## src/rtl/pipe_stage_reg.sv

```systemverilog
// Pipeline stage register between two core stages. Carries a data and a
// control bundle under a valid/ready handshake, with a hazard stall (hold),
// a branch flush and an optional second "skid" entry so in_ready can come
// straight from a flop. Control is forced to zero whenever nothing valid
// is presented, so an empty stage looks like a NOP to the next stage.
module pipe_stage_reg #(
    parameter int DATA_W  = 64,
    parameter int CTRL_W  = 16,
    parameter bit SKID_EN = 1'b0
) (
    input  logic              clk,
    input  logic              reset_n,
    input  logic              in_valid,
    output logic              in_ready,
    input  logic [DATA_W-1:0] in_data,
    input  logic [CTRL_W-1:0] in_ctrl,
    output logic              out_valid,
    input  logic              out_ready,
    output logic [DATA_W-1:0] out_data,
    output logic [CTRL_W-1:0] out_ctrl,
    input  logic              hold,
    input  logic              flush,
    output logic [1:0]        occupancy,
    output logic [15:0]       flush_count
);

    typedef enum logic [1:0] {
        EMPTY = 2'd0,
        FULL  = 2'd1,
        SKID  = 2'd2
    } state_t;

    typedef struct packed {
        logic [CTRL_W-1:0] ctrl;
        logic [DATA_W-1:0] data;
    } beat_t;

    state_t      state_q, state_d;
    beat_t       main_q, main_d;
    beat_t       skid_q, skid_d;
    logic [15:0] fcnt_q, fcnt_d;
    beat_t       in_beat;
    logic        drain;
    logic        accept;

    assign in_beat   = '{ctrl: in_ctrl, data: in_data};
    assign out_valid = (state_q != EMPTY);
    assign out_data  = main_q.data;
    assign out_ctrl  = out_valid ? main_q.ctrl : '0;
    assign occupancy = {state_q == SKID, state_q == FULL};
    assign flush_count = fcnt_q;

    // A held beat is not transferred even if downstream is ready.
    assign drain  = out_valid & out_ready & ~hold;
    assign accept = in_valid & in_ready & ~flush;

    generate
        if (SKID_EN) begin : g_skid
            logic rdy_q;
            // Registered ready: high unless the next state has both entries full.
            // Reset value is 1 so the stage is ready as soon as reset drops.
            always_ff @(posedge clk) begin
                if (!reset_n) rdy_q <= 1'b1;
                else          rdy_q <= (state_d != SKID);
            end
            assign in_ready = reset_n & rdy_q;
        end else begin : g_noskid
            assign in_ready = reset_n & ((state_q != FULL) | drain);
        end
    endgenerate

    // Next state, entry contents and flush counter.
    always_comb begin
        state_d = state_q;
        main_d  = main_q;
        skid_d  = skid_q;
        fcnt_d  = fcnt_q;
        unique case (state_q)
            EMPTY: begin
                if (accept) begin
                    main_d  = in_beat;
                    state_d = FULL;
                end
            end
            FULL: begin
                if (accept && drain) begin
                    main_d = in_beat;
                end else if (drain) begin
                    state_d = EMPTY;
                end else if (accept && SKID_EN) begin
                    skid_d  = in_beat;
                    state_d = SKID;
                end
            end
            SKID: begin
                // in_ready is low here, so only the drain side can move.
                if (drain) begin
                    main_d  = skid_q;
                    state_d = FULL;
                end
            end
            default: state_d = EMPTY;
        endcase
        // Flush overrides everything; count it only if it actually killed a beat.
        if (flush) begin
            state_d = EMPTY;
            if (((state_q != EMPTY) || in_valid) && (fcnt_q != 16'hFFFF))
                fcnt_d = fcnt_q + 16'd1;
        end
    end

    // State and payload registers; reset beats every other input.
    always_ff @(posedge clk) begin
        if (!reset_n) begin
            state_q <= EMPTY;
            main_q  <= '0;
            skid_q  <= '0;
            fcnt_q  <= '0;
        end else begin
            state_q <= state_d;
            main_q  <= main_d;
            skid_q  <= skid_d;
            fcnt_q  <= fcnt_d;
        end
    end

endmodule

```

## config.mk

```make
export PLATFORM = asap7
export DESIGN_NAME = pipe_stage_reg
export DESIGN_NICKNAME = d
export VERILOG_FILES = /design/src/rtl/pipe_stage_reg.sv
export SDC_FILE = /design/constraint.sdc
export NUM_CORES = 1
export LEC_CHECK = 0
export ABC_AREA = 1
export BUFFER_PORTS_ARGS = -buffer_cell BUFx2_ASAP7_75t_R
export CORE_ASPECT_RATIO = 0.9
export CORE_MARGIN = 2
export CORE_UTILIZATION = 57
export CORNER = WC
export CTS_BUF_LIST = BUFx2_ASAP7_75t_R BUFx4_ASAP7_75t_R BUFx8_ASAP7_75t_R
export DETAILED_ROUTE_END_ITERATION = 8
export PLACE_DENSITY_LB_ADDON = 0.05
export SLEW_MARGIN = 20
export SYNTH_ARGS = -nofsm -noshare
export SYNTH_HDL_FRONTEND = slang
export SYNTH_SLANG_ARGS = --single-unit
export TNS_END_PERCENT = 100
```

## constraint.sdc

```tcl
# times in ps, capacitances in fF
create_clock -name clk -period 645 [get_ports clk]
set_clock_uncertainty 15 [all_clocks]
set_input_delay 32.25 -clock clk [delete_from_list [all_inputs] [get_ports clk]]
set_output_delay 32.25 -clock clk [all_outputs]
set_load 1 [all_outputs]
```

==> metrics.txt, run 1 <==
status=completed; DRC violations left=0; highest attainable clock frequency=1974 MHz; area share of the largest cell type after synthesis=42.70%; Synth cell types=27; Setup CP Type=reg2reg; CP Data Required Time=707 ps; Period Utilization, post-route=78.53%; syn avg cell area=0.1158 µm²; RSZ-0062 raised after global routing=no; via count=6079; initial core utilization=58.75%; hold buffer count at cts=153; IO buf count=184; Final Hold Viols=0; vias in the first global route=5378; Critical Path AT=568 ps; Num Clock Sinks=97; Synth area leaders=DFFHQNx1 43%, AND3x1 11%, AO21x1 11%; Post-CTS Resized=0; gpl congestion=0.5407; Vias/cell=6.110; final core utilization=83.16%; gr ovfl total=0; router iterations before antenna repair=4; min Tclk post-route=506.5 ps; Final Max Slew Viols=0; gr usage total=9.403%; die area=218.5 µm²; Avg WL per Cell=1.944 µm; antenna viol nets, final=0; CP Capture Type=flip-flop; Die Wd=15.36 µm; share of layout cells above drive strength 1=50.92%; largest net degree at the start of global routing=87; Worst Max-Slew Pin Slew=205.1 ps; # rows=37; n_diodes=0; Peak VDD IR=2481 µV; sequential area share after synthesis=42.70%; Setup TNS=0 ps; Final Setup Violations=0; DRT iter0 DRCs=133; core area=112.7 µm²; Max FO, Critical Path=40; cts bufs inserted=9; CTS tree=done; Fillers=490; Synth Register Bits=97; I/O Pins=186; Slew HR=35.90%; top-count cell post-synth=INVx1; global-route wire length before repair=2627 µm; die height=14.23 µm; Yosys top cell by area=DFFHQNx1; predominant post-synthesis flop cell=DFFHQNx1; Clock Latency Late Sink=95 ps; top cells by count, synth=100 x INVx1, 97 x DFFHQNx1, 86 x BUFx2; Ys Warns=1; max_cap viols=0; Max clock buf depth=2; CTS clk-pin slew, worst paths=40 ps; Post-Syn Nets=658; Synth-to-Final Area Change=41.56%; Leak=1295 nW; post-CTS setup buffer count=0; Startpoint Class=flip-flop; final wirelength=1934 µm; Post-Synthesis Cells=572; post-layout power=0.2823 mW; asr flop ratio synth=0%; Post-Syn Area=66.24 µm²; # nets final=1003; pwr/cell area=3011 nW/µm²; Hold Crit Class=in2reg; Root Driver=BUFx4; Final HPWL DP=1151 µm; H-tree Lvls=3
[through the flow]
step | hold slack, ps | cell area [µm²] | setup WS, ps | instances
6_report | 4.091 | 93.76 | 138.5 | 995
5_1_grt | 0.1955 | 93.76 | 129.4 | 995
3_5_place_dp | 55.83 | 74.85 | 162.7 | 741
2_1_floorplan | 29.97 | 66.24 | 218.1 | 572
4_1_cts | -52.54 | 87.49 | 157.7 | 909
3_3_place_gp | 55.54 | 74.85 | 176.7 | 741
[routing by layer]
metal  vias to the layer above  GRT usage [%]  routed length, µm
M5                           0          3.592                107
M7                           -              0                  0
M2                        3062          19.60                626
M3                         490          17.90                928
M6                           0              0                  0
M1                        2418              -                  -
M4                         109          5.109                271
[report_power, final]
group | total [mW] | leakage (nW) | internal (mW) | switching, mW
combinational | 0.0583 | 1010 | 0.0331 | 0.0242
sequential | 0.151 | 256 | 0.148 | 0.00272
clock | 0.0730 | 23.8 | 0.0285 | 0.0445
[placed cells by master (no fill, tap or decap)]
cell type,Yosys,final
NOR2x2,3,3
INVx1,100,100
OA211x2,1,1
NAND3x1,2,2
BUFx4,0,9
TIELOx1,1,1
AOI21x1,14,14
INVx4,1,3
NOR2x1,37,37
DFFHQNx1,97,97
BUFx5,0,2
AND3x1,82,82
AOI211x1,3,3
INVx3,0,1
AND2x2,3,3
BUFx2,86,430
BUFx3,2,1
NOR3x1,1,1
AO21x1,82,82
OAI21x1,6,6
NAND2x2,1,1
OA21x2,2,2
AO21x2,7,7
NAND2x1,22,22
BUFx6f,8,1
BUFx8,0,1
XOR2x2,2,2
OR3x1,1,1
AND4x1,4,4
INVx2,3,2
[path summary, 6_finish.rpt]
check	cells after the start	end	from	slack, ps
max	8	out_data[62]$_SDFFE_PN0P_	state_q[0]$_SDFFE_PP0P_	138
min	4	flush_count[14]$_SDFFE_PN0P_	flush	4
max reg2reg	8	out_data[62]$_SDFFE_PN0P_	state_q[0]$_SDFFE_PP0P_	138
min reg2reg	1	flush_count[6]$_SDFFE_PN0P_	flush_count[6]$_SDFFE_PN0P_	72
[registers in the layout, indices dropped and copies added, names as in the netlist]
register     count
state_q          1
out_data        64
main_q          16
flush_count     16
[final cells by class]
type	instances	area (µm²)	area share (%)
clock buffer	13	1.312	1.399
clock inverter	2	0.1750	0.1866
inverter	104	4.651	4.960
multi-input combinational	273	25.54	27.24
sequential	97	28.29	30.17
tap	74	2.158	2.301
tie	1	0.04374	0.04665
timing repair buffer	431	31.59	33.70
[worst max-delay path, cell delays in order (launching register included)]
cell and delay [ps]:
DFFHQNx1 102, INVx4 23, OA21x2 47, NOR2x2 26, INVx3 71, BUFx6f 76, AND3x1 54, AO21x1 30
BUFx2 29
[kinds of logic after synthesis]
group	after synthesis	synth area share, %
compound gates	115	16.71
xor+xnor	2	0.4843
buf+inv	201	18.67
flops	97	42.70
other cells	1	0.06604
simple gates	156	21.37
Power figures use the tool's default switching activity.
==> run 2, diff against run 1 <==
--- a/config.mk
+++ b/config.mk
@@ -9,7 +9,7 @@
 export BUFFER_PORTS_ARGS = -buffer_cell BUFx2_ASAP7_75t_R
 export CORE_ASPECT_RATIO = 0.9
 export CORE_MARGIN = 2
-export CORE_UTILIZATION = 57
+export CORE_UTILIZATION = 52
 export CORNER = WC
 export CTS_BUF_LIST = BUFx2_ASAP7_75t_R BUFx4_ASAP7_75t_R BUFx8_ASAP7_75t_R
 export DETAILED_ROUTE_END_ITERATION = 8
==> constraint.sdc (replaced) <==
# times in ps, capacitances in fF
create_clock -name clk -period 500 [get_ports clk]
set_clock_uncertainty 15 [all_clocks]
set_input_delay 25 -clock clk [delete_from_list [all_inputs] [get_ports clk]]
set_output_delay 25 -clock clk [all_outputs]
set_load 1 [all_outputs]
==> metrics.txt, run 2 (synthesis results as in run 1) <==
global-route wire length before repair=2637 µm; Max FO, Critical Path=8; highest attainable clock frequency=2174 MHz; CP Data Required Time=560 ps; Die Wd=15.90 µm; slowest CP cell=DFFHQNx1; min Tclk post-route=460.0 ps; die area=233.8 µm²; Synth-to-Final Area Change=43.12%; Setup TNS=0 ps; Final Max Slew Viols=0; Root Driver=BUFx4; Final Setup Violations=0; n_diodes=0; worst setup margin=40.02 ps; router iterations before antenna repair=4; RSZ-0062 raised after global routing=no; IO buf count=184; R2R setup slack=40 ps; DRC violations left=0; Hold Crit Class=in2reg; Leak=1318 nW; Startpoint Class=flip-flop; post-layout power=0.3673 mW; max reg flops=64; share of layout cells above drive strength 1=51.45%; gr usage total=8.786%; vias in the first global route=5322; Peak VDD IR=2231 µV; die height=14.71 µm; Final Hold Viols=0; initial core utilization=53.19%; CP Capture Type=flip-flop; cells along the critical path=NOR2x2 -> NAND2x2 -> NOR2x2 -> AOI21x1 -> INVx1 -> OAI21x1 -> NAND2x1 -> NOR2x1; # nets final=1012; max incr delay on CP=112 ps; gpl congestion=0.5536; commonest cells after routing, fill and taps aside=433 x BUFx2, 100 x INVx1, 97 x DFFHQNx1, 82 x AND3x1, 82 x AO21x1; status=completed; Worst Max-Slew Pin Slew=219.9 ps; max_cap viols=0; Critical Path AT=520 ps; DRT iter0 DRCs=134; largest net degree at the start of global routing=87; cell mode on critical path=NOR2x2; register area=28.29 µm²; Vias/cell=5.978; gr ovfl total=0; Period Utilization, post-route=92.00%; Slew HR=31.28%; leading cell type in the layout, fill and taps excluded=BUFx2; Clock Latency Late Sink=96 ps; core area=124.5 µm²; antenna viol nets, final=0; Max clock buf depth=2; Final HPWL DP=1186 µm; placed cells=748; Num Clock Sinks=97; via count=6032; footprint of the multi-input gates=25.54 µm²; CTS clk-pin slew, worst paths=41 ps; Avg WL per Cell=1.783 µm; I/O Pins=186; CTS tree=done; Setup CP Type=reg2reg; final wirelength=1799 µm; pwr/cell area=3874 nW/µm²; H-tree Lvls=3; cts bufs inserted=9; # rows=39; post-CTS setup buffer count=0; Post-Place Worst Slack=44.53 ps; Fillers=647; non-filler instance count after layout=1009
## run 2: cell type report
type,instances,area share [%]
Tap cell,78,2.399
Timing Repair Buffer,440,34.16
Sequential cell,97,29.84
Clock buffer,11,1.338
Clock inverter,5,0.3691
Inverter,104,4.906
Multi-Input combinational cell,273,26.95
Tie cell,1,0.04614
## run 2: final timing paths
kind / end / cells after the start / start
hold / removal: flush_count[0]$_SDFFE_PN0P_ / 4 / reset_n
hold reg to reg: flush_count[6]$_SDFFE_PN0P_ / 1 / flush_count[6]$_SDFFE_PN0P_
setup / recovery: flush_count[13]$_SDFFE_PN0P_ / 8 / flush_count[1]$_SDFFE_PN0P_
setup reg to reg: flush_count[13]$_SDFFE_PN0P_ / 8 / flush_count[1]$_SDFFE_PN0P_
## run 2: power breakdown
| group | total, mW | internal (mW) | switching, mW |
|---|---|---|---|
| sequential | 0.194 | 0.191 | 0.00321 |
| clock | 0.0975 | 0.0389 | 0.0586 |
| combinational | 0.0755 | 0.0436 | 0.0308 |
## run 2: timing repair
action                                  in CTS  in global routing
hold buffers                               156                 89
gates resized for setup                      0                  0
endpoints found under the hold margin       86                 34
endpoints found under the setup margin       0                  0
## run 2: worst max-delay path, delay by kind of cell, from the launching register on
| family | cells | cell delay (ps) |
|---|---|---|
| and+or+nand+nor | 5 | 171 |
| DFF | 1 | 112 |
| AOI/OAI and AO/OA | 2 | 86 |
| buffers and inverters | 1 | 53 |
## run 2: per-layer routing
metal	wire length [µm]	track usage (%)
M2	602	18.09
M5	100	3.005
M7	0	0
M6	0	0
M4	262	5.392
M3	834	16.73
## run 2: per-stage QoR
stage	util [%]	area, µm²	hold WS (ps)
after floorplan	-	66.24	22.72
after global placement	60.48	75.32	48.33
after detailed placement	60.48	75.32	48.66
after CTS	70.92	88.31	-61.15
after global routing	76.13	94.80	7.344
final	76.13	94.80	5.514
==> run 3, diff against run 2 <==
--- a/config.mk
+++ b/config.mk
@@ -9,11 +9,11 @@
 export BUFFER_PORTS_ARGS = -buffer_cell BUFx2_ASAP7_75t_R
 export CORE_ASPECT_RATIO = 0.9
 export CORE_MARGIN = 2
-export CORE_UTILIZATION = 52
+export CORE_UTILIZATION = 57
 export CORNER = WC
 export CTS_BUF_LIST = BUFx2_ASAP7_75t_R BUFx4_ASAP7_75t_R BUFx8_ASAP7_75t_R
 export DETAILED_ROUTE_END_ITERATION = 8
-export PLACE_DENSITY_LB_ADDON = 0.05
+export PLACE_DENSITY = 0.93
 export SLEW_MARGIN = 20
 export SYNTH_ARGS = -nofsm -noshare
 export SYNTH_HDL_FRONTEND = slang
==> constraint.sdc (replaced) <==
# times in ps, capacitances in fF
create_clock -name clk -period 595 [get_ports clk]
set_clock_uncertainty 15 [all_clocks]
set_input_delay 29.75 -clock clk [delete_from_list [all_inputs] [get_ports clk]]
set_output_delay 29.75 -clock clk [all_outputs]
set_load 1 [all_outputs]
==> metrics.txt, run 3 (synthesis results as in run 1) <==
status=completed; DRC violations left=0; grt M3 use=22.55%; Period Utilization, post-route=83.48%; Avg WL per Cell=2.316 µm; vias in the first global route=5608; Routed M3 length=1143 µm; CP Capture Type=flip-flop; Clock Power Share=25.7%; Fillers=404; largest net degree at the start of global routing=87; Post-CTS Resized=0; DRT iter0 DRCs=206; wl on M2=642 µm; gr usage total=10.75%; Final HPWL DP=1227 µm; antenna viol nets, final=0; Final Hold Viols=0; dpl cell area=74.96 µm²; die height=14.23 µm; gr ovfl total=0; Critical Path AT=560 ps; Hold Crit Class=in2reg; leading cell type in the layout, fill and taps excluded=BUFx2; Final Max Slew Viols=0; pwr/cell area=3286 nW/µm²; GR Util M4=5.402%; Power Internal=0.2262 mW; Switching Power=0.08134 mW; worst r2r src=flush_count[0]$_SDFFE_PN0P_; R2R setup slack=98 ps; layer with the highest usage=M3; Sw Share=26.34%; Root Driver=BUFx4; Setup CP Type=reg2reg; initial core utilization=58.75%; via count=6576; Crit Reg-Reg Endpoint=flush_count[13]$_SDFFE_PN0P_; M4 routed WL=371 µm; IO buf count=184; max reg flops=64; die area=218.5 µm²; Comb pwr share=21.2%; final wirelength=2311 µm; Die Wd=15.36 µm; Setup TNS=0 ps; post-route cell area=93.97 µm²; commonest cells after routing, fill and taps aside=430 x BUFx2, 100 x INVx1, 97 x DFFHQNx1, 82 x AND3x1, 82 x AO21x1; # rows=37; I/O Pins=186; highest attainable clock frequency=2013 MHz; Num Clock Sinks=97; min Tclk post-route=496.7 ps; Synth-to-Final Area Change=41.87%; Worst Max-Slew Pin Slew=208.6 ps; CTS clk-pin slew, worst paths=40 ps; global-route wire length before repair=2945 µm; # nets final=1006; Leak=1302 nW; H-tree Lvls=3; router iterations before antenna repair=4; Final Setup Violations=0; Worst Hold Path EP=flush_count[4]$_SDFFE_PN0P_; Max FO, Critical Path=12; hold path depth=4; hold path start=flush; sequential share of power=53.1%; max_cap viols=0; Vias/cell=6.589; Peak VDD IR=3320 µV; Max clock buf depth=2; Slew HR=34.82%; RSZ-0062 raised after global routing=no; post-layout power=0.3088 mW; core area=112.7 µm²; R2R depth=8; Clock Latency Late Sink=96 ps; n_diodes=0; share of layout cells above drive strength 1=51.08%; CTS tree=done; CP Data Required Time=659 ps; cts bufs inserted=9; Startpoint Class=flip-flop; gpl congestion=0.5716; M2 usage=20.25%
run 3: cell count changes in the layout (fill, tap and decap cells not counted):
cell / change
BUFx2: -3
INVx3: -2
BUFx3: +1
BUFx5: -1
BUFx6f: -1
BUFx8: -1
run 3: final cells by class:
type | count | area (µm²) | area share, %
flip-flops and latches | 97 | 28.29 | 30.10
clock buffers | 12 | 1.239 | 1.319
repair buffers | 434 | 31.84 | 33.89
multi-input cells | 273 | 25.54 | 27.18
clock inverters | 3 | 0.2041 | 0.2172
tie cells | 1 | 0.04374 | 0.04655
inverters | 104 | 4.651 | 4.950
well taps | 74 | 2.158 | 2.296
run 3: critical path, stage by stage, from the launching register on:
cell and delay, ps:
DFFHQNx1 116, NOR2x2 44, NAND2x2 47, NOR2x2 47, AOI21x1 75, INVx1 62
OAI21x1 30, NAND2x1 19, NOR2x1 21
run 3: timing repair:
item	4_1_cts	5_1_grt
setup buffers	0	0
endpoints found under the hold margin	86	35
hold buffers	153	88
setup endpoints to repair	0	0
run 3: how the worst max path moves through the flow:
stage	start	slack [ps]	cells past startpoint	to
after floorplan	flush_count[0]$_SDFFE_PN0P_	168	8	flush_count[11]$_SDFFE_PN0P_
after global placement	flush_count[0]$_SDFFE_PN0P_	116	8	flush_count[12]$_SDFFE_PN0P_
after global routing	flush_count[0]$_SDFFE_PN0P_	76	8	flush_count[12]$_SDFFE_PN0P_
after CTS	flush_count[0]$_SDFFE_PN0P_	101	8	flush_count[13]$_SDFFE_PN0P_
after detailed placement	flush_count[0]$_SDFFE_PN0P_	100	8	flush_count[12]$_SDFFE_PN0P_
final	flush_count[0]$_SDFFE_PN0P_	98	8	flush_count[13]$_SDFFE_PN0P_
run 3: power groups by stage:
stage	Combinational [mW]	Sequential, mW	Clock [mW]
global placement	0.0405	0.170	0
detailed placement	0.0411	0.170	0
floorplan	0.0308	0.170	0
finish	0.0654	0.164	0.0793
CTS	0.0546	0.164	0.0777
global route	0.0680	0.164	0.0830
run 3: metal layers:
metal | vias to the layer above | share of wire, %
M1 | 2424 | -
M2 | 3301 | 28
M3 | 702 | 49
M4 | 137 | 16
M5 | 6 | 6.1
M6 | 6 | 0.043
M7 | - | 0.43
run 3: stage by stage:
step,instances,worst slack (ps),hold WS [ps],utilization [%]
6_report,998,98.27,3.144,83.34
5_1_grt,998,75.55,0.5829,83.34
4_1_cts,910,100.6,-54.34,77.65
3_5_place_dp,742,100.2,53.37,66.48
3_3_place_gp,742,115.5,52.90,66.48
2_1_floorplan,572,168.1,27.47,-
